File: config.mk
export PLATFORM = asap7
export DESIGN_NAME = machine_log_buffer_flat
export DESIGN_NICKNAME = d
export VERILOG_FILES = /design/src/rtl/machine_log_buffer_pkg.sv /design/src/rtl/machine_log_buffer_if.sv /design/src/rtl/machine_log_buffer_log_fifo_mem.sv /design/src/rtl/machine_log_buffer.sv /design/src/flat_wrapper.sv
export SDC_FILE = /design/constraint.sdc
export NUM_CORES = 1
export LEC_CHECK = 0
export BUFFER_PORTS_ARGS = -buffer_cell BUFx2_ASAP7_75t_R
export CAP_MARGIN = 20
export CORE_ASPECT_RATIO = 0.9
export CORE_MARGIN = 1
export CORE_UTILIZATION = 40
export CORNER = WC
export DETAILED_ROUTE_END_ITERATION = 8
export HOLD_SLACK_MARGIN = 2.0
export PLACE_DENSITY = 0.54
export REMOVE_ABC_BUFFERS = 1
export SLEW_MARGIN = 20
export SYNTH_ARGS = -nofsm -noshare
export SYNTH_HDL_FRONTEND = slang
export SYNTH_SLANG_ARGS = --single-unit
File: constraint.sdc
# times in ps, capacitances in fF
create_clock -name i_clk -period 1228 [get_ports i_clk]
set_input_delay 122.8 -clock i_clk [delete_from_list [all_inputs] [get_ports i_clk]]
set_output_delay 122.8 -clock i_clk [all_outputs]
set_load 10 [all_outputs]
File: src/rtl/machine_log_buffer_pkg.sv
// Shared types for the machine log buffer: operator codes and the packed
// log record produced by the purchase, charge and change-price stages.
package machine_log_buffer_pkg;

    typedef enum logic [1:0] {
        LOG_BUY          = 2'b00,
        LOG_CHARGE       = 2'b01,
        LOG_RESTOCK      = 2'b10,
        LOG_CHANGE_PRICE = 2'b11
    } log_op_e;

    // Field order matches the readout word {operator, status, product, value}.
    typedef struct packed {
        log_op_e    op;
        logic       status;   // 1 = success, 0 = rejected
        logic [2:0] product;
        logic [3:0] value;    // price, item count or coin
    } log_record_t;

    localparam int NUM_PRODUCTS = 5;
    localparam int REC_W        = $bits(log_record_t);

endpackage

File: src/rtl/machine_log_buffer_if.sv
// Producer and readout signals of the log buffer. The master side is the
// producer/maintenance logic; the slave side is the buffer itself.
interface machine_log_buffer_if #(
    parameter int DEPTH  = 16,
    parameter int SEQ_W  = 8,
    parameter int DROP_W = 8
);
    import machine_log_buffer_pkg::*;

    // Producer side
    logic                     clear;
    logic                     log_valid;
    log_op_e                  log_operator;
    logic                     log_param1;
    logic [2:0]               log_param2;
    logic [3:0]               log_param3;
    logic                     log_ready;

    // Readout side
    logic                     rd_req;
    logic                     rd_valid;
    log_record_t              rd_record;
    logic [SEQ_W-1:0]         rd_seq;

    // Status
    logic [$clog2(DEPTH):0]   count;
    logic                     full;
    logic                     empty;
    logic [DROP_W-1:0]        drop_count;

    modport master (
        output clear, log_valid, log_operator, log_param1, log_param2, log_param3, rd_req,
        input  log_ready, rd_valid, rd_record, rd_seq, count, full, empty, drop_count
    );

    modport slave (
        input  clear, log_valid, log_operator, log_param1, log_param2, log_param3, rd_req,
        output log_ready, rd_valid, rd_record, rd_seq, count, full, empty, drop_count
    );

endinterface

File: src/rtl/machine_log_buffer_log_fifo_mem.sv
// Storage for the log buffer: a DEPTH x WIDTH register array with one write
// port and a registered read port. Pointer management lives in the parent.
module log_fifo_mem #(
    parameter int DEPTH = 16,
    parameter int WIDTH = 18
) (
    input  logic                     i_clk,
    input  logic                     i_rst,
    input  logic                     i_wr_en,
    input  logic [$clog2(DEPTH)-1:0] i_waddr,
    input  logic [WIDTH-1:0]         i_wdata,
    input  logic                     i_rd_en,
    input  logic [$clog2(DEPTH)-1:0] i_raddr,
    output logic [WIDTH-1:0]         o_rdata
);

    logic [WIDTH-1:0] r_mem [DEPTH];
    logic [WIDTH-1:0] r_rdata;

    // Write port: store the stamped record at the write address.
    // NOTE: the array itself is not reset; stale contents are never read because
    // the parent only reads slots it has written since the last reset or clear.
    always_ff @(posedge i_clk) begin
        if (i_wr_en) begin
            r_mem[i_waddr] <= i_wdata;
        end
    end

    // Read port: capture the addressed slot; holds its value between reads.
    // NOTE: non-blocking assignment here means a read and a write to the same
    // slot in one cycle returns the old contents, which the full-buffer
    // read-plus-write case relies on.
    always_ff @(posedge i_clk or posedge i_rst) begin
        if (i_rst) begin
            r_rdata <= '0;
        end else if (i_rd_en) begin
            r_rdata <= r_mem[i_raddr];
        end
    end

    assign o_rdata = r_rdata;

endmodule

File: src/rtl/machine_log_buffer.sv
// Circular log buffer: stamps each incoming record with a sequence number,
// stores it in FIFO order, and drains one record per readout request.
// Producers never stall; records arriving while full are dropped and counted.
module machine_log_buffer #(
    parameter int DEPTH  = 16,
    parameter int SEQ_W  = 8,
    parameter int DROP_W = 8
) (
    input  logic                 i_clk,
    input  logic                 i_rst,
    machine_log_buffer_if.slave  bus
);
    import machine_log_buffer_pkg::*;

    localparam int AW     = $clog2(DEPTH);
    localparam int CW     = AW + 1;
    localparam int WORD_W = REC_W + SEQ_W;

    localparam logic [CW-1:0]     FULL_CNT = CW'(DEPTH);
    localparam logic [DROP_W-1:0] DROP_MAX = '1;

    // Control decodes; clear overrides both ports.
    logic              w_wr_en;
    logic              w_rd_en;
    logic              w_drop;
    log_record_t       w_rec;
    logic [WORD_W-1:0] w_wdata;
    logic [WORD_W-1:0] w_rdata;
    logic [CW-1:0]     w_count_nxt;

    logic [AW-1:0]     r_wptr;
    logic [AW-1:0]     r_rptr;
    logic [CW-1:0]     r_count;
    logic              r_full;
    logic              r_empty;
    logic [SEQ_W-1:0]  r_seq;
    logic [DROP_W-1:0] r_drop;
    logic              r_rd_valid;

    // A read in the same cycle frees a slot, so a full buffer still accepts.
    assign w_wr_en = bus.log_valid && (!r_full || bus.rd_req) && !bus.clear;
    assign w_drop  = bus.log_valid && r_full && !bus.rd_req && !bus.clear;
    // Reads look only at the registered empty flag: no write-through.
    assign w_rd_en = bus.rd_req && !r_empty && !bus.clear;

    assign w_rec   = {bus.log_operator, bus.log_param1, bus.log_param2, bus.log_param3};
    assign w_wdata = {w_rec, r_seq};

    // Next occupancy: a simultaneous read and write leaves it unchanged.
    // NOTE: the default assignment first keeps this block free of inferred latches.
    always_comb begin
        w_count_nxt = r_count;
        if (w_wr_en && !w_rd_en) begin
            w_count_nxt = r_count + CW'(1);
        end else if (!w_wr_en && w_rd_en) begin
            w_count_nxt = r_count - CW'(1);
        end
    end

    // Pointers, occupancy and status flags, updated together so they always agree.
    always_ff @(posedge i_clk or posedge i_rst) begin
        if (i_rst) begin
            r_wptr  <= '0;
            r_rptr  <= '0;
            r_count <= '0;
            r_full  <= 1'b0;
            r_empty <= 1'b1;
        end else if (bus.clear) begin
            r_wptr  <= '0;
            r_rptr  <= '0;
            r_count <= '0;
            r_full  <= 1'b0;
            r_empty <= 1'b1;
        end else begin
            if (w_wr_en) begin
                r_wptr <= r_wptr + AW'(1);
            end
            if (w_rd_en) begin
                r_rptr <= r_rptr + AW'(1);
            end
            r_count <= w_count_nxt;
            r_full  <= (w_count_nxt == FULL_CNT);
            r_empty <= (w_count_nxt == '0);
        end
    end

    // Sequence stamp: advances for every offered record, stored or dropped,
    // so gaps in the readout reveal losses. Clear freezes it for that cycle.
    always_ff @(posedge i_clk or posedge i_rst) begin
        if (i_rst) begin
            r_seq <= '0;
        end else if (bus.log_valid && !bus.clear) begin
            r_seq <= r_seq + SEQ_W'(1);
        end
    end

    // Overflow counter: saturates rather than wrapping; cleared by flush.
    always_ff @(posedge i_clk or posedge i_rst) begin
        if (i_rst) begin
            r_drop <= '0;
        end else if (bus.clear) begin
            r_drop <= '0;
        end else if (w_drop && (r_drop != DROP_MAX)) begin
            r_drop <= r_drop + DROP_W'(1);
        end
    end

    // Readout strobe: one pulse per accepted pop, aligned with the memory output.
    always_ff @(posedge i_clk or posedge i_rst) begin
        if (i_rst) begin
            r_rd_valid <= 1'b0;
        end else begin
            r_rd_valid <= w_rd_en;
        end
    end

    log_fifo_mem #(
        .DEPTH (DEPTH),
        .WIDTH (WORD_W)
    ) u_mem (
        .i_clk   (i_clk),
        .i_rst   (i_rst),
        .i_wr_en (w_wr_en),
        .i_waddr (r_wptr),
        .i_wdata (w_wdata),
        .i_rd_en (w_rd_en),
        .i_raddr (r_rptr),
        .o_rdata (w_rdata)
    );

    assign bus.log_ready  = !r_full;
    assign bus.rd_valid   = r_rd_valid;
    assign bus.rd_record  = log_record_t'(w_rdata[WORD_W-1:SEQ_W]);
    assign bus.rd_seq     = w_rdata[SEQ_W-1:0];
    assign bus.count      = r_count;
    assign bus.full       = r_full;
    assign bus.empty      = r_empty;
    assign bus.drop_count = r_drop;

endmodule

File: src/flat_wrapper.sv
// flat-port wrapper written by rule: the top's interface ports become plain ports
module machine_log_buffer_flat import machine_log_buffer_pkg::*;
#(
    parameter int DEPTH  = 16,
    parameter int SEQ_W  = 8,
    parameter int DROP_W = 8
)
  (i_clk, i_rst, bus_clear, bus_log_valid, bus_log_operator, bus_log_param1, bus_log_param2, bus_log_param3, bus_rd_req, bus_log_ready, bus_rd_valid, bus_rd_record, bus_rd_seq, bus_count, bus_full, bus_empty, bus_drop_count);
  machine_log_buffer_if #(.DEPTH(DEPTH), .SEQ_W(SEQ_W), .DROP_W(DROP_W)) bus_i ();
  input  logic i_clk;
  input  logic i_rst;
  input wire logic [$bits(bus_i.clear)-1:0] bus_clear;
  input wire logic [$bits(bus_i.log_valid)-1:0] bus_log_valid;
  input wire logic [$bits(bus_i.log_operator)-1:0] bus_log_operator;
  input wire logic [$bits(bus_i.log_param1)-1:0] bus_log_param1;
  input wire logic [$bits(bus_i.log_param2)-1:0] bus_log_param2;
  input wire logic [$bits(bus_i.log_param3)-1:0] bus_log_param3;
  input wire logic [$bits(bus_i.rd_req)-1:0] bus_rd_req;
  output wire logic [$bits(bus_i.log_ready)-1:0] bus_log_ready;
  output wire logic [$bits(bus_i.rd_valid)-1:0] bus_rd_valid;
  output wire logic [$bits(bus_i.rd_record)-1:0] bus_rd_record;
  output wire logic [$bits(bus_i.rd_seq)-1:0] bus_rd_seq;
  output wire logic [$bits(bus_i.count)-1:0] bus_count;
  output wire logic [$bits(bus_i.full)-1:0] bus_full;
  output wire logic [$bits(bus_i.empty)-1:0] bus_empty;
  output wire logic [$bits(bus_i.drop_count)-1:0] bus_drop_count;
  assign bus_i.clear = bus_clear;
  assign bus_i.log_valid = bus_log_valid;
  assign bus_i.log_operator = bus_log_operator;
  assign bus_i.log_param1 = bus_log_param1;
  assign bus_i.log_param2 = bus_log_param2;
  assign bus_i.log_param3 = bus_log_param3;
  assign bus_i.rd_req = bus_rd_req;
  assign bus_log_ready = bus_i.log_ready;
  assign bus_rd_valid = bus_i.rd_valid;
  assign bus_rd_record = bus_i.rd_record;
  assign bus_rd_seq = bus_i.rd_seq;
  assign bus_count = bus_i.count;
  assign bus_full = bus_i.full;
  assign bus_empty = bus_i.empty;
  assign bus_drop_count = bus_i.drop_count;
  machine_log_buffer #(.DEPTH(DEPTH), .SEQ_W(SEQ_W), .DROP_W(DROP_W)) u_core (.i_clk(i_clk), .i_rst(i_rst), .bus(bus_i));
endmodule
* Word-level counts from Yosys, hierarchy flattened
Memory sizes are Yosys's and may differ from the RTL's. A register that Yosys moved wholly into a read port is not among the register bits. Cells that the tools add are included.
Operators by class: divide/modulo/power cells 0, order comparisons 0, mux-type cells 13, $add $sub $neg 6, reduce and logical (&&, ||, !) cells 22, equality and inequality tests 2, bitwise gates (word level) 0, shift operators 0, multipliers 0
Operators with widths (count):
- adder 8 x 1 -> 8 bit (second input constant) | 2
- 2-to-1 mux 4 bit | 4
- 2-to-1 mux 8 bit | 2
- 2-to-1 mux 5 bit | 3
- logical AND 1 bit | 11
- adder 4 x 1 -> 4 bit (second input constant) | 2
- != test 8 bit (second input constant) | 1
- zero test 1 bit | 6
- nonzero test 2 bit | 3
- adder 5 x 1 -> 5 bit (second input constant) | 1
- == test 5 bit (second input constant) | 1
- zero test 5 bit | 1
- subtractor 5 x 1 -> 5 bit (second input constant) | 1
- 2-to-1 mux 1 bit | 4
- logical OR 1 bit | 1
Storage, ports and cells: flip-flop bits (word level) 32, latch bits 0, bits of input ports 15, output and inout bits 35, memory bits (read-only) 0, word-level logic and storage cells 52, memory bits (writable) 288, memories 1
Memories:
- u_core.u_mem.r_mem | depth 16, bits a word 18, rd ports 1, clocked after Yosys merged registers in 1, write ports 1, line machine_log_buffer_log_fifo_mem.sv:17 | logic [WIDTH-1:0] r_mem [DEPTH];

* Longest topological paths before layout
Gate-level depths: netlist of run 1.
depth after elaboration 10, mapped depth 8, gate-level depth less buffers 7

* Cells and area by module
Synthesis of run 1 repeated with hierarchy kept, for this count alone.
Second synthesis, totals: cell total of the unflattened synthesis 1718, area, all modules 227.361 um^2
By module, submodules not included:
- log_fifo_mem | times used 1, cells each 1539, sequential area each 90.804 um^2, area an instance 201.568 um^2
- machine_log_buffer | times used 1, cells each 179, sequential area each 12.131 um^2, area an instance 25.792 um^2

* Worst setup path before layout of run 1
Ideal clock, no wire load.
path type register to register, start point reg u_core.r_full (netlist: u_core.bus.full), end point mem u_core.u_mem.r_mem[15][17], data arrival time 506.1 ps, stages on the path, launching flop included 9, path slack 693.0 ps, data required time 1199.2 ps, setup time 28.8 ps, cells stage by stage DFFASRHQNx1 -> NOR2x1 -> OR3x1 -> BUFx6f -> OR4x2 -> NOR2x1 -> BUFx6f -> BUFx12f -> AO21x1
Between the ends: word-level cells in the longest chain between the ends 6
RTL lines:
- start, declared | line machine_log_buffer.sv:34 | logic r_full;
- start signal, assigned | line machine_log_buffer.sv:82 | r_full <= (w_count_nxt == FULL_CNT);
- zero test 1 bit | line machine_log_buffer.sv:41 | assign w_wr_en = bus.log_valid && (!r_full || bus.rd_req) && !bus.clear;
- logical OR 1 bit | line machine_log_buffer.sv:41
- logical AND 1 bit (2 in a row) | line machine_log_buffer.sv:41
- 2-to-1 mux 1 bit | line machine_log_buffer_log_fifo_mem.sv:24 | if (i_wr_en) begin
- 2-to-1 mux 1 bit (not written as such) | line machine_log_buffer_log_fifo_mem.sv:25 | r_mem[i_waddr] <= i_wdata;
- end, declared | line machine_log_buffer_log_fifo_mem.sv:17
No other way between the ends.

* Worst setup path after layout of run 1
start point in bus_clear, end point mem u_core.u_mem.r_mem[3][14]
Between the ends: word-level cells in the longest chain between the ends 4
RTL lines:
- start, declared | line flat_wrapper.sv:12 | input wire logic [$bits(bus_i.clear)-1:0] bus_clear;
- zero test 1 bit | line machine_log_buffer.sv:41
- logical AND 1 bit | line machine_log_buffer.sv:41
- 2-to-1 mux 1 bit | line machine_log_buffer_log_fifo_mem.sv:24
- 2-to-1 mux 1 bit (not written as such) | line machine_log_buffer_log_fifo_mem.sv:25
No other way between the ends.

==> results.txt, run 1 <==
Critical path required time: 1329 ps. Library cell with the largest summed area after synthesis: DFFHQNx1_ASAP7_75t_R. The run finished with clean final reports.

In the detailed route, the total length drawn on M3 is 2233 um. The logs give 642.5 um^2 for the die outline area and 3 for the maximum clock path buffer count. The vias per cell came out at 8.160. Traced cell by cell, the critical path runs through BUFx2 > INVx1 > OA211x2 > AND3x1 > BUFx2 > NAND2x1 > BUFx2 > OA21x2.

The pin count of the biggest net entering global routing is 56, and the transition time at the pin with the least slew margin is 239.7 ps. In the final layout, the share of cells above drive strength 1 is 20.73%. Setup repair after global routing left no endpoint under its margin. Once detail routing completed, the nets flagged for antenna violations numbered 0. The die outline width works out to 26.61 um. By startpoint and endpoint, the worst setup path is classified as in -> reg. Dividing total power by cell area gives a power density of 3137 nW/um^2.

The number of clock buffers added by TritonCTS is 21. The share of the clock period used by the worst path is 55.06%, and the insertion delay to the later sink of the worst-skew pair is 131 ps. The final-report hold violation count came out at 0.

The diode insertion count for antenna repair was 0; the relative max-transition margin was 25.09%. The number of gates given a new drive strength after cts was 0; the first-pass GRT wire length was 7439 um. The signal arrival time at the worst endpoint is 777 ps. After legalization and detailed placement, the total HPWL measured 3080 um.

The tools report the routed length on M2 as 2273 um. Global routing finished with a remaining overflow of 0. The clock input transition at the sequential cells of the worst setup and hold paths is 26 ps, and the routed wire length is 4983 um. Cell type of the slowest stage on the worst timing path: OA211x2_ASAP7_75t_R. The logs give 218.0 um^2 for the cell area after technology mapping and 9.168% for the overall routing resource usage. The number of failing setup endpoints in the final timing report is 0, and the number of instances in the placed design is 1702. The total of flip-flops plus latches after synthesis came out at 338. The fraction of synthesized cell area taken by the top area cell type was 38.53%; the count of boundary I/O pins was 50.

Before antenna repair, the detailed router went through 4 iterations. The run gives 0 ps as the summed negative setup slack over all endpoints. The worst setup path is launched from a primary input. The deepest level of the CTS H-tree is 1. Among the stages of the critical path, the cell type that occurs most often is BUFx2_ASAP7_75t_R. The run gives 1552 as the number of standard cells after synthesis.

In this run the mean area of a mapped cell was 0.1405 um^2. The tools report the utilization of the core after routing as 42.95%. TritonCTS built the clock tree. Row generation in the floorplan step produced 81 rows. Input and output buffers added on the ports amount to 49.

The floorplan step set the die height to 24.15 um. The logs give 1 for the total of warnings raised by yosys and 2.834 uW for the reported leakage power. Excluding fillers, the count of instances in the completed layout stands at 1749. The total core area came out at 537.3 um^2. The tree is rooted in a BUFx8_ASAP7_75t_R. The final worst clock skew is 13.72 ps.

The worst path in the final design needs a cycle of 676.1 ps, including I/O delays and setup. The critical path's largest stage delay is 131 ps. In this run the post-CTS setup repair buffer count came out at 0. Counting every sink on the clock net gives 338. The tools report the kind of end point of the critical path as a flop. The number of nets in the layout came out at 1588. The logs give 2607 for the fill cell total of the finished layout and 376 um for the routed length on M4. For this configuration, the core starts out at a cell density of 40.57%. The number of global-route vias before repair was 12490; the area overhead of the layout relative to synthesis was 5.872%. Sorting the synthesized cells by area gives the leading types as DFFHQNx1_ASAP7_75t_R (39%), AO21x1_ASAP7_75t_R (10%), DFFASRHQNx1_ASAP7_75t_R (8.7%). The per-cell routed wire length works out to 2.849 um. The tools report the number of DRC violations after detailed routing as 0.

Across the run, the number of max-cap violations was 0. The tools report the number of distinct library cell variants in the gate-level netlist after synthesis as 30. The final weighted congestion in routability-driven placement was 0.5599; the register area share after synthesis was 47.22%. The top fanout value on the critical path is 32. The class of the worst hold path was in -> async. Worst hold slack: 27.94 ps. The total vias in the final route was 14270; the highest achievable clock rate was 1479 MHz. The worst-case IR drop observed on VDD is 0.001267 V. The logs give 0 for the count of pins over their slew limit and 409 for the number of violations reported at the end of detailed-routing iteration 0. For this design, the CTS-stage hold fixing added 0 buffers.
[cells by family (layout without fill, tap and decap cells)]
logic type,after synthesis,in the layout,synth area share (%)
buffers and inverters,187,173,6.053
AOI/OAI and AO/OA,527,527,25.85
xor gates and xnor gates,18,18,1.324
and+or+nand+nor,481,481,19.53
DFF,338,338,47.22
other,1,50,0.02007
[placed cells by master (no fill, tap or decap), types with 7 or more instances in the layout]
cell	synthesis	routed
AND3x1_ASAP7_75t_R	83	83
INVx1_ASAP7_75t_R	46	43
AND2x2_ASAP7_75t_R	150	150
OR3x1_ASAP7_75t_R	17	17
XOR2x2_ASAP7_75t_R	7	7
XNOR2x2_ASAP7_75t_R	11	11
AO221x1_ASAP7_75t_R	91	91
DFFASRHQNx1_ASAP7_75t_R	50	50
BUFx4f_ASAP7_75t_R	0	11
NOR2x1_ASAP7_75t_R	176	176
AOI21x1_ASAP7_75t_R	132	132
AND4x1_ASAP7_75t_R	7	7
AO21x1_ASAP7_75t_R	260	260
DFFHQNx1_ASAP7_75t_R	288	288
NAND2x1_ASAP7_75t_R	27	27
TIEHIx1_ASAP7_75t_R	1	50
OR2x2_ASAP7_75t_R	8	8
OAI21x1_ASAP7_75t_R	7	7
BUFx16f_ASAP7_75t_R	0	18
OA21x2_ASAP7_75t_R	13	13
BUFx2_ASAP7_75t_R	123	68
AO32x1_ASAP7_75t_R	18	18
[area by class of cell]
class                      count  area [um^2]  area share, %
clock buffer                  27        7.873          3.411
clock inverter                10        1.268         0.5496
inverter                      47        2.172         0.9413
multi-input combinational   1026        101.8          44.12
sequential                   338        102.9          44.60
tap                          162        4.724          2.047
tie                           50        2.187         0.9476
timing repair buffer          89        7.815          3.386
[worst max-delay path, delay by kind of cell]
family          cells  cell delay [ps]
compound gates      2              190
buf+inv             4              317
simple gates        2              128
[cells in the mapped netlist]
cell type / number
AO21x1_ASAP7_75t_R: 260
OAI21x1_ASAP7_75t_R: 7
OA21x2_ASAP7_75t_R: 13
AO32x1_ASAP7_75t_R: 18
TIEHIx1_ASAP7_75t_R: 1
DFFASRHQNx1_ASAP7_75t_R: 50
NOR2x2_ASAP7_75t_R: 3
AND3x1_ASAP7_75t_R: 83
INVx1_ASAP7_75t_R: 46
XOR2x2_ASAP7_75t_R: 7
NAND2x1_ASAP7_75t_R: 27
BUFx12f_ASAP7_75t_R: 1
AO221x1_ASAP7_75t_R: 91
OR3x1_ASAP7_75t_R: 17
BUFx6f_ASAP7_75t_R: 8
OR2x2_ASAP7_75t_R: 8
BUFx2_ASAP7_75t_R: 123
AOI21x1_ASAP7_75t_R: 132
BUFx3_ASAP7_75t_R: 8
AND4x1_ASAP7_75t_R: 7
AND5x1_ASAP7_75t_R: 1
INVx4_ASAP7_75t_R: 1
OR4x1_ASAP7_75t_R: 5
OR4x2_ASAP7_75t_R: 1
OR5x1_ASAP7_75t_R: 3
DFFHQNx1_ASAP7_75t_R: 288
XNOR2x2_ASAP7_75t_R: 11
NOR2x1_ASAP7_75t_R: 176
AND2x2_ASAP7_75t_R: 150
OA211x2_ASAP7_75t_R: 6
[flip-flops by register name, summed over array words and instances, names as in the netlist, 4 cells and up]
signal	count
u_core.u_mem.r_mem	288
u_core.r_seq	8
u_core.r_wptr	4
u_core.u_mem.o_rdata	18
u_core.bus.count	5
u_core.r_rptr	4
u_core.bus.drop_count	8
[report_power, final]
part	total [uW]	switching [uW]	internal, uW	leakage, uW
Sequential	349	29.2	319	1.07
Combinational	167	94.0	71.5	1.57
Clock	208	96.5	111	0.190
[layer usage]
metal	vias to the layer above	track usage, %	part of all wire [%]
M1	5361	-	-
M2	8168	24.88	46
M3	678	17.04	45
M4	64	1.692	7.5
M5	0	1.385	2.0
M6	0	0	0
M7	-	0	0
[stage by stage]
stage | worst slack (ps) | power (uW) | instance area, um^2
floorplan | 337.4 | 479.2 | 209.0
CTS | 563.7 | 724.5 | 229.2
global route | 528.5 | 745.2 | 230.8
global placement | 443.2 | 515.0 | 218.9
finish | 551.9 | 724.0 | 230.8
detailed placement | 429.1 | 521.3 | 220.1
[final timing paths]
kind                                                      from                              endpoint  slack (ps)  cells after the start
max reg2reg                       u_core.r_rptr[1]$_DFFE_PP0P_   u_core.u_mem.o_rdata[6]$_DFFE_PP0P_         572                      7
max                                                  bus_clear   u_core.u_mem.r_mem[3][14]$_DFFE_PP_         552                      8
min                                                      i_rst   u_core.u_mem.o_rdata[9]$_DFFE_PP0P_          28                      2
min in group i_clk                                   bus_clear         u_core.bus.count[3]$_DFF_PP0_          31                      2
max in group asynchronous                                i_rst  u_core.bus.drop_count[0]$_DFFE_PP0P_        1022                      3
min reg2reg                u_core.u_mem.r_mem[12][1]$_DFFE_PP_   u_core.u_mem.r_mem[12][1]$_DFFE_PP_          75                      1
No activity file was read; power rests on OpenSTA's default activity.
==> run 2: changes to the inputs <==
clock period = 710 ps   (was 1228 ps; I/O delays follow)
==> results.txt, run 2 (same netlist as run 1, synthesis figures left out) <==
The run finished with clean final reports. The signal on the critical path passes through BUFx3 > BUFx2 > AND2x2 > AO21x1 > AO221x1 > AND3x1 > NOR2x1. The tools report the count of boundary I/O pins as 50 (unchanged). The number of violations reported at the end of detailed-routing iteration 0 was 445 (+8.8%); the area after detailed placement was 221.2 um^2 (+0.52%).

The number of instances in the placed design is 1714 (+0.71%). The worst register-to-register path begins at u_core.r_rptr[1]$_DFFE_PP0P_. The total overflow reported by the global router was 0 (unchanged); the number of global-route vias before repair was 12660 (+1.3%).

The total core area was 537.3 um^2 (unchanged); the number of buffers inserted during clock tree synthesis was 21 (unchanged). In the layout the commonest cells are DFFHQNx1_ASAP7_75t_R (288), AO21x1_ASAP7_75t_R (260), NOR2x1_ASAP7_75t_R (176). Critical path's largest stage delay: 146 ps (+16 ps). For the number of DRC violations after detailed routing, the log shows 0 (unchanged).

The area overhead of the layout relative to synthesis works out to 5.872% (unchanged). The number of input and output port buffers inserted works out to 49 (unchanged). Routed wire length: 5146 um (+3.3%). The tools report the first-pass iteration count of the detailed router as 4 (unchanged).

On the critical path, the stage with the largest delay is an instance of DFFASRHQNx1_ASAP7_75t_R. The clock input transition at the sequential cells of the worst setup and hold paths was 23 ps (-3 ps). The top fanout value on the critical path came out at 34 (+6.3%).

The clock sink count is 338 (unchanged), and the share of final-layout standard cells stronger than drive strength 1 is 21.31% (+0.58 points). Per-cell routed wire length: 2.921 um (+2.5%). The flop-to-flop setup slack was 150 ps (-423 ps); the y dimension of the die was 24.15 um (unchanged). The tools report the final-report hold violation count as 0 (unchanged). The kind of end point of the critical path was a flop. The insertion delay to the later sink of the worst-skew pair is 132 ps (about the same). Leaving out fill and tap cells, the most frequent cell in the layout is DFFHQNx1_ASAP7_75t_R. The share of the clock period used by the worst path was 78.92%; the number of nets in the layout was 1600 (+0.76%). For the number of nets with antenna violations after detailed routing, the log shows 0 (unchanged). The logs give 81 (unchanged) for the placement row count and 14430 (+1.1%) for the total vias in the final route. The critical path required time was 803 ps (-526 ps).

The setup path with the least slack is of type reg -> reg. The vias per cell was 8.192 (+0.40%). Critical path startpoint: u_core.r_rptr[1]$_DFFE_PP0P_. The die outline width is 26.61 um (unchanged). The initial standard-cell utilization of the core was 40.57% (unchanged); the die outline area was 642.5 um^2 (unchanged). The run gives 0 (unchanged) as the max-cap violation count. The worst register-to-register path ends at u_core.u_mem.o_rdata[7]$_DFFE_PP0P_.

The run gives 230.8 um^2 (unchanged) as the final design area excluding fillers. The count of cells along the worst register-to-register path was 7 (unchanged). The transition time at the pin with the least slew margin came out at 213.3 ps (-26.35 ps). The logs give 0 (unchanged) for the count of pins over their slew limit and 3293 um (+6.9%) for the estimated wirelength of the detail-placed design. The final weighted congestion in routability-driven placement was 0.5598 (about the same).

The total power after layout is 1242 uW (+71%). Clock tree synthesis selected as its root buffer the cell BUFx8_ASAP7_75t_R. Relative max-transition margin: 33.33% (+8.2 points). Counting flops per register, the top entry is u_core.u_mem.r_mem.

Setup repair after global routing left no endpoint under its margin. For the finished layout, the period the worst path requires is 560.3 ps. The number of flip-flops under the largest register name was 288 (unchanged); the power density over the cells was 5379 nW/um^2 (+71%). The tools report the number of gates given a new drive strength after cts as 0 (unchanged).

TritonCTS built the clock tree. Static timing analysis puts the maximum clock frequency at 1785 MHz. The tools report the final standard cell count with taps included and fillers excluded as 1762 (+0.74%). The logs give 9.396% (+0.23 points) for the overall routing resource usage and 54 (-3.6%) for the pin count of the biggest net entering global routing. The final worst clock skew came out at 13.94 ps (+0.2250 ps). The reported leakage power is 2.829 uW (-0.18%), and the maximum clock path buffer count is 3 (unchanged).

The deepest level of the CTS H-tree was 1 (unchanged). STA classifies the critical path startpoint as a flop. The run gives 654 ps (-123 ps) as the signal arrival time at the worst endpoint. The peak supply drop was 0.002463 V (+94%). The run gives 0 (unchanged) as the number of failing setup endpoints in the final timing report. Diode insertion count for antenna repair: 0 (unchanged).

The tightest min-delay check is of the in -> async type. For the first-pass GRT wire length, the log shows 7588 um (+2.0%).
-- run 2: layer usage --
metal  wire length (um)  part of all wire [%]  up-vias  track usage, %
M7                    0                     0        -               0
M6                    0                     0        0               0
M4                  392                   7.6       65           1.764
M3                 2275                    44      718           17.38
M2                 2399                    47     8265           25.89
M5                   78                   1.5        0           1.067
M1                    -                     -     5386               -
-- run 2: metrics by stage --
stage               hold WS [ps]  setup TNS (ps)  worst slack, ps  utilization [%]
floorplan                  59.94           -3232           -180.6                -
CTS                        3.031               0            152.4            42.80
global placement           75.40               0            159.4            41.00
finish                     5.885               0            149.7            42.95
global route               4.461               0            129.3            42.95
detailed placement         75.98               0            157.8            41.17
-- run 2: worst max path at each step --
stage	to	slack [ps]
after floorplan	u_core.u_mem.o_rdata[17]$_DFFE_PP0P_	-181
after global placement	u_core.u_mem.o_rdata[2]$_DFFE_PP0P_	159
after detailed placement	u_core.u_mem.o_rdata[2]$_DFFE_PP0P_	158
after CTS	u_core.u_mem.o_rdata[7]$_DFFE_PP0P_	152
after global routing	u_core.u_mem.o_rdata[7]$_DFFE_PP0P_	129
final	u_core.u_mem.o_rdata[7]$_DFFE_PP0P_	150
-- run 2: repair_timing --
action                                  4_1_cts  5_1_grt
endpoints found under the setup margin        0        0
setup buffers                                 0        0
hold endpoints to repair                     34        0
hold buffers                                  4        0
-- run 2: cell type report --
| cell class | count | area (um^2) |
|---|---|---|
| Fill cell | 2568 | 306.6 |
| Sequential cell | 338 | 102.9 |
| Multi-Input combinational cell | 1026 | 101.8 |
| Timing Repair Buffer | 101 | 8.500 |
| Clock buffer | 34 | 8.121 |
| Tap cell | 162 | 4.724 |
| Tie cell | 50 | 2.187 |
| Inverter | 47 | 2.172 |
| Clock inverter | 4 | 0.3353 |
-- run 2: where the power goes --
group          total, uW  switching (uW)  internal, uW
registers            607            54.7           551
logic                290             166           122
clock network        344             157           187
total               1240             378           861
-- run 2: worst max-delay path, delay by kind of cell, from the launching register on --
kind	cells	cell delay [ps]
compound gates	2	83
simple gates	3	117
flops	1	146
buf+inv	2	161
==> run 3: changes to the inputs <==
ABC_AREA = 1   (was unset)
clock period = 560 ps   (was 710 ps; I/O delays follow)
==> results.txt, run 3 <==
The most used flip-flop cell after synthesis was DFFHQNx1_ASAP7_75t_R. The run gives 0 (unchanged) as the final-report hold violation count. The overall routing resource usage was 8.427% (-0.97 points).

The total power after layout came out at 1621 uW (+31%). The fraction of the mapped netlist area in adder cells is 0% (unchanged), and the insertion delay to the later sink of the worst-skew pair is 129 ps (-3 ps). The total of flip-flops plus latches after synthesis was 338 (unchanged); the number of DRC violations after detailed routing was 0 (unchanged). The run gives 73.28 ps (-76.40 ps) as the final worst slack.

The family of cells with the greatest summed delay on the critical path was simple AND/OR/NAND/NOR gates. The register bank with the most flops was u_core.u_mem.r_mem. TritonCTS built the clock tree.

The total vias in the final route is 14290 (-0.98%). The cell type of the slowest stage on the worst timing path was DFFASRHQNx1_ASAP7_75t_R. The most common cell in the synthesized netlist is AO21x1_ASAP7_75t_R. For the peak supply drop, the log shows 0.003353 V (+36%). The logs give 240.3 um^2 (+4.1%) for the final design area excluding fillers and 75.61 ps (-82.21 ps) for the pre-CTS worst setup slack. Y dimension of the die: 24.57 um (+1.8%).

The average instance area after synthesis is 0.1351 um^2 (-3.8%), and the M3 routed wirelength is 2198 um (-3.4%). The first-pass iteration count of the detailed router came out at 4 (unchanged). The most numerous cell type found on the critical path is NOR2x1_ASAP7_75t_R.

The area of combinational cells with multiple inputs is 106.3 um^2 (+4.4%). The biggest area contributor in the post-synthesis netlist is DFFHQNx1_ASAP7_75t_R. The number of gates given a new drive strength after cts is 0 (unchanged), and the number of input and output port buffers inserted is 49 (unchanged).

The tools report the relative max-transition margin as 28.19% (-5.1 points). The logs give 2055 MHz (+15%) for the highest achievable clock rate and 1 (unchanged) for the total of warnings raised by yosys. The die outline width is 27.08 um (+1.8%). Fraction of synthesized cell area taken by the top area cell type: 37.08% (-1.4 points). Setup repair after global routing left no endpoint under its margin. The flop-to-flop setup slack came out at 73 ps (-76 ps). The utilization of the core after routing was 42.79% (-0.15 points); the number of distinct library cell variants in the gate-level netlist after synthesis was 34 (+13%). Counting instances in the post-synthesis netlist gives the leading cell types as AO21x1_ASAP7_75t_R (449), NOR2x1_ASAP7_75t_R (310), DFFHQNx1_ASAP7_75t_R (288), INVx1_ASAP7_75t_R (91), BUFx2_ASAP7_75t_R (84). The xor/xnor share of the synthesized area is 0.8497% (-0.47 points). The tools report the worst hold slack as 11.71 ps (+5.822 ps). The share of the clock period used by the worst path is 86.91% (+8.0 points). The root cell of the clock tree is BUFx8_ASAP7_75t_R. After synthesis, the largest family of logic cells by area is compound AO/OA/AOI/OAI gates. Routed wire length: 4779 um (-7.1%). Clock sink count: 338 (unchanged). The flow ran to the end, and the final reports show no timing, DRC or antenna violations.

Fraction of synthesis flops using an asynchronous set or reset pin: 14.79% (unchanged). Per-cell routed wire length: 2.501 um (-14%). The number of violations reported at the end of detailed-routing iteration 0 was 299 (-33%). The kind of start point of the critical path was a flop.

The tools report the final weighted congestion in routability-driven placement as 0.5312 (-5.1%). Die outline area: 665.5 um^2 (+3.6%). The worst hold path belongs to the class in -> reg.

The count of boundary I/O pins was 50 (unchanged); the number of flip-flops under the largest register name was 288 (unchanged). For the number of nets with antenna violations after detailed routing, the log shows 0 (unchanged). The tools report the initial standard-cell utilization of the core as 40.34% (-0.23 points). Pin count of the biggest net entering global routing: 37 (-31%).

The top cell types in the final layout, fill and taps aside, are AO21x1_ASAP7_75t_R (449), NOR2x1_ASAP7_75t_R (310), DFFHQNx1_ASAP7_75t_R (288). The logs give 1 (unchanged) for the deepest level of the CTS H-tree and 282 um (-28%) for the routed length on M4. The placement row count was 83 (+2.5%). The clock input transition at the sequential cells of the worst setup and hold paths was 24 ps (about the same); the routed length on M2 was 2211 um (-7.8%). The tools report the number of nets in the layout as 1746 (+9.1%).

The run gives 11.99 ps (-1.956 ps) as the final worst clock skew. For the cell area after technology mapping, the log shows 226.5 um^2 (+3.9%). The worst setup path is captured at a flop.

The estimated wirelength of the detail-placed design came out at 2942 um (-11%). The total core area is 561.5 um^2 (+4.5%), and the total overflow reported by the global router is 0 (unchanged). The number of buffer and inverter stages on the critical path is 2 (unchanged). For the register area share after synthesis, the log shows 45.45% (-1.8 points). The first-pass GRT wire length is 7147 um (-5.8%), and the flip-flop and latch area is 102.9 um^2 (unchanged). For the number of standard cells after synthesis, the log shows 1676 (+8.0%). By startpoint and endpoint, the worst setup path is classified as reg -> reg. The critical path required time was 675 ps (-128 ps); the top fanout value on the critical path was 36 (+5.9%).

The tools report the number of failing setup endpoints in the final timing report as 0 (unchanged). Number of global-route vias before repair: 12550 (-0.83%). The signal on the critical path passes through NOR2x1 > INVx2 > NAND2x2 > OR3x2 > NOR2x2 > BUFx5 > NOR2x1 > AO21x1. The hold buffer count at CTS came out at 15 (+11).

The area overhead of the layout relative to synthesis was 6.096%. The simple-gate portion of the synthesized area is 18.39% (-1.1 points), and the share of the synthesized area in compound gates (AO/OA/AOI/OAI) is 27.67% (+1.8 points). The area after detailed placement was 229.7 um^2 (+3.8%). For the count of pins over their slew limit, the log shows 0 (unchanged).

The signal arrival time at the worst endpoint was 602 ps (-52 ps); the fill cell total of the finished layout was 2703 (+5.3%). The maximum clock path buffer count came out at 3 (unchanged). The max-cap violation count came out at 0 (unchanged).

The vias per cell was 7.479 (-8.7%); the transition time at the pin with the least slew margin was 229.8 ps (+16.45 ps). The library cell used most frequently in the layout, excluding fill and tap cells, is AO21x1_ASAP7_75t_R. The logs give 21 (unchanged) for the number of buffers inserted during clock tree synthesis and 0 (unchanged) for the diode insertion count for antenna repair. After synthesis, the cell types taking the most area are DFFHQNx1_ASAP7_75t_R (37%), AO21x1_ASAP7_75t_R (17%), NOR2x1_ASAP7_75t_R (12%).

The critical path's largest stage delay is 98 ps (-48 ps), and the reported leakage power is 2.805 uW (-0.85%). The power density over the cells came out at 6746 nW/um^2 (+25%). The buffers inserted during post-CTS setup optimization was 0 (unchanged); the final critical delay including setup and external delays was 486.7 ps (-73.60 ps).

The share of final-layout standard cells stronger than drive strength 1 came out at 12.84% (-8.5 points).
## run 3: final timing paths
check                                                     startpoint                                   end  depth (start not counted)
worst max-delay path                       u_core.bus.full$_DFF_PP0_    u_core.u_mem.r_mem[8][8]$_DFFE_PP_                          8
worst min-delay path                                   bus_log_valid           u_core.r_seq[0]$_DFFE_PP0P_                          4
worst max register to register             u_core.bus.full$_DFF_PP0_    u_core.u_mem.r_mem[8][8]$_DFFE_PP_                          8
worst min register to register  u_core.bus.drop_count[4]$_DFFE_PP0P_  u_core.bus.drop_count[4]$_DFFE_PP0P_                          1
max in group asynchronous                                      i_rst   u_core.u_mem.o_rdata[3]$_DFFE_PP0P_                          5
min in group asynchronous                                      i_rst  u_core.bus.drop_count[5]$_DFFE_PP0P_                          4
## run 3: worst register-to-register path, stage by stage (launching register included)
cell	delay [ps]
DFFASRHQNx1_ASAP7_75t_R	98
NOR2x1_ASAP7_75t_R	43
INVx2_ASAP7_75t_R	29
NAND2x2_ASAP7_75t_R	33
OR3x2_ASAP7_75t_R	85
NOR2x2_ASAP7_75t_R	20
BUFx5_ASAP7_75t_R	74
NOR2x1_ASAP7_75t_R	54
AO21x1_ASAP7_75t_R	38
## run 3: cells by family after synthesis
family	count (synthesis)
AO/OA/AOI/OAI	634
AND/OR/NAND/NOR	459
flip-flops	338
XOR/XNOR	12
buffers and inverters	232
other	1
## run 3: stage by stage
step           TNS [ps]  instances
2_1_floorplan    -19213       1589
4_1_cts               0       1911
3_5_place_dp          0       1859
3_3_place_gp          0       1857
5_1_grt               0       1911
6_report              0       1911
## run 3: report_power, final
group          switching, uW  leakage (uW)  internal, uW
registers               54.1          1.05           688
clock network            206         0.196           259
logic                    239          1.56           171
## run 3: area by class of cell
class | count | area share, %
tie cells | 50 | 0.9101
flip-flops and latches | 338 | 42.84
multi-input cells | 1105 | 44.22
well taps | 166 | 2.014
repair buffers | 119 | 4.235
clock buffers | 31 | 3.586
inverters | 96 | 1.845
clock inverters | 6 | 0.3519
## run 3: routing by layer
metal / share of wire (%) / up-vias / global-route usage [%]
M5: 1.8 / 0 / 1.172
M1: - / 5626 / -
M2: 46 / 8052 / 22.38
M4: 5.9 / 69 / 1.287
M6: 0 / 0 / 0
M3: 46 / 546 / 16.25
M7: 0 / - / 0
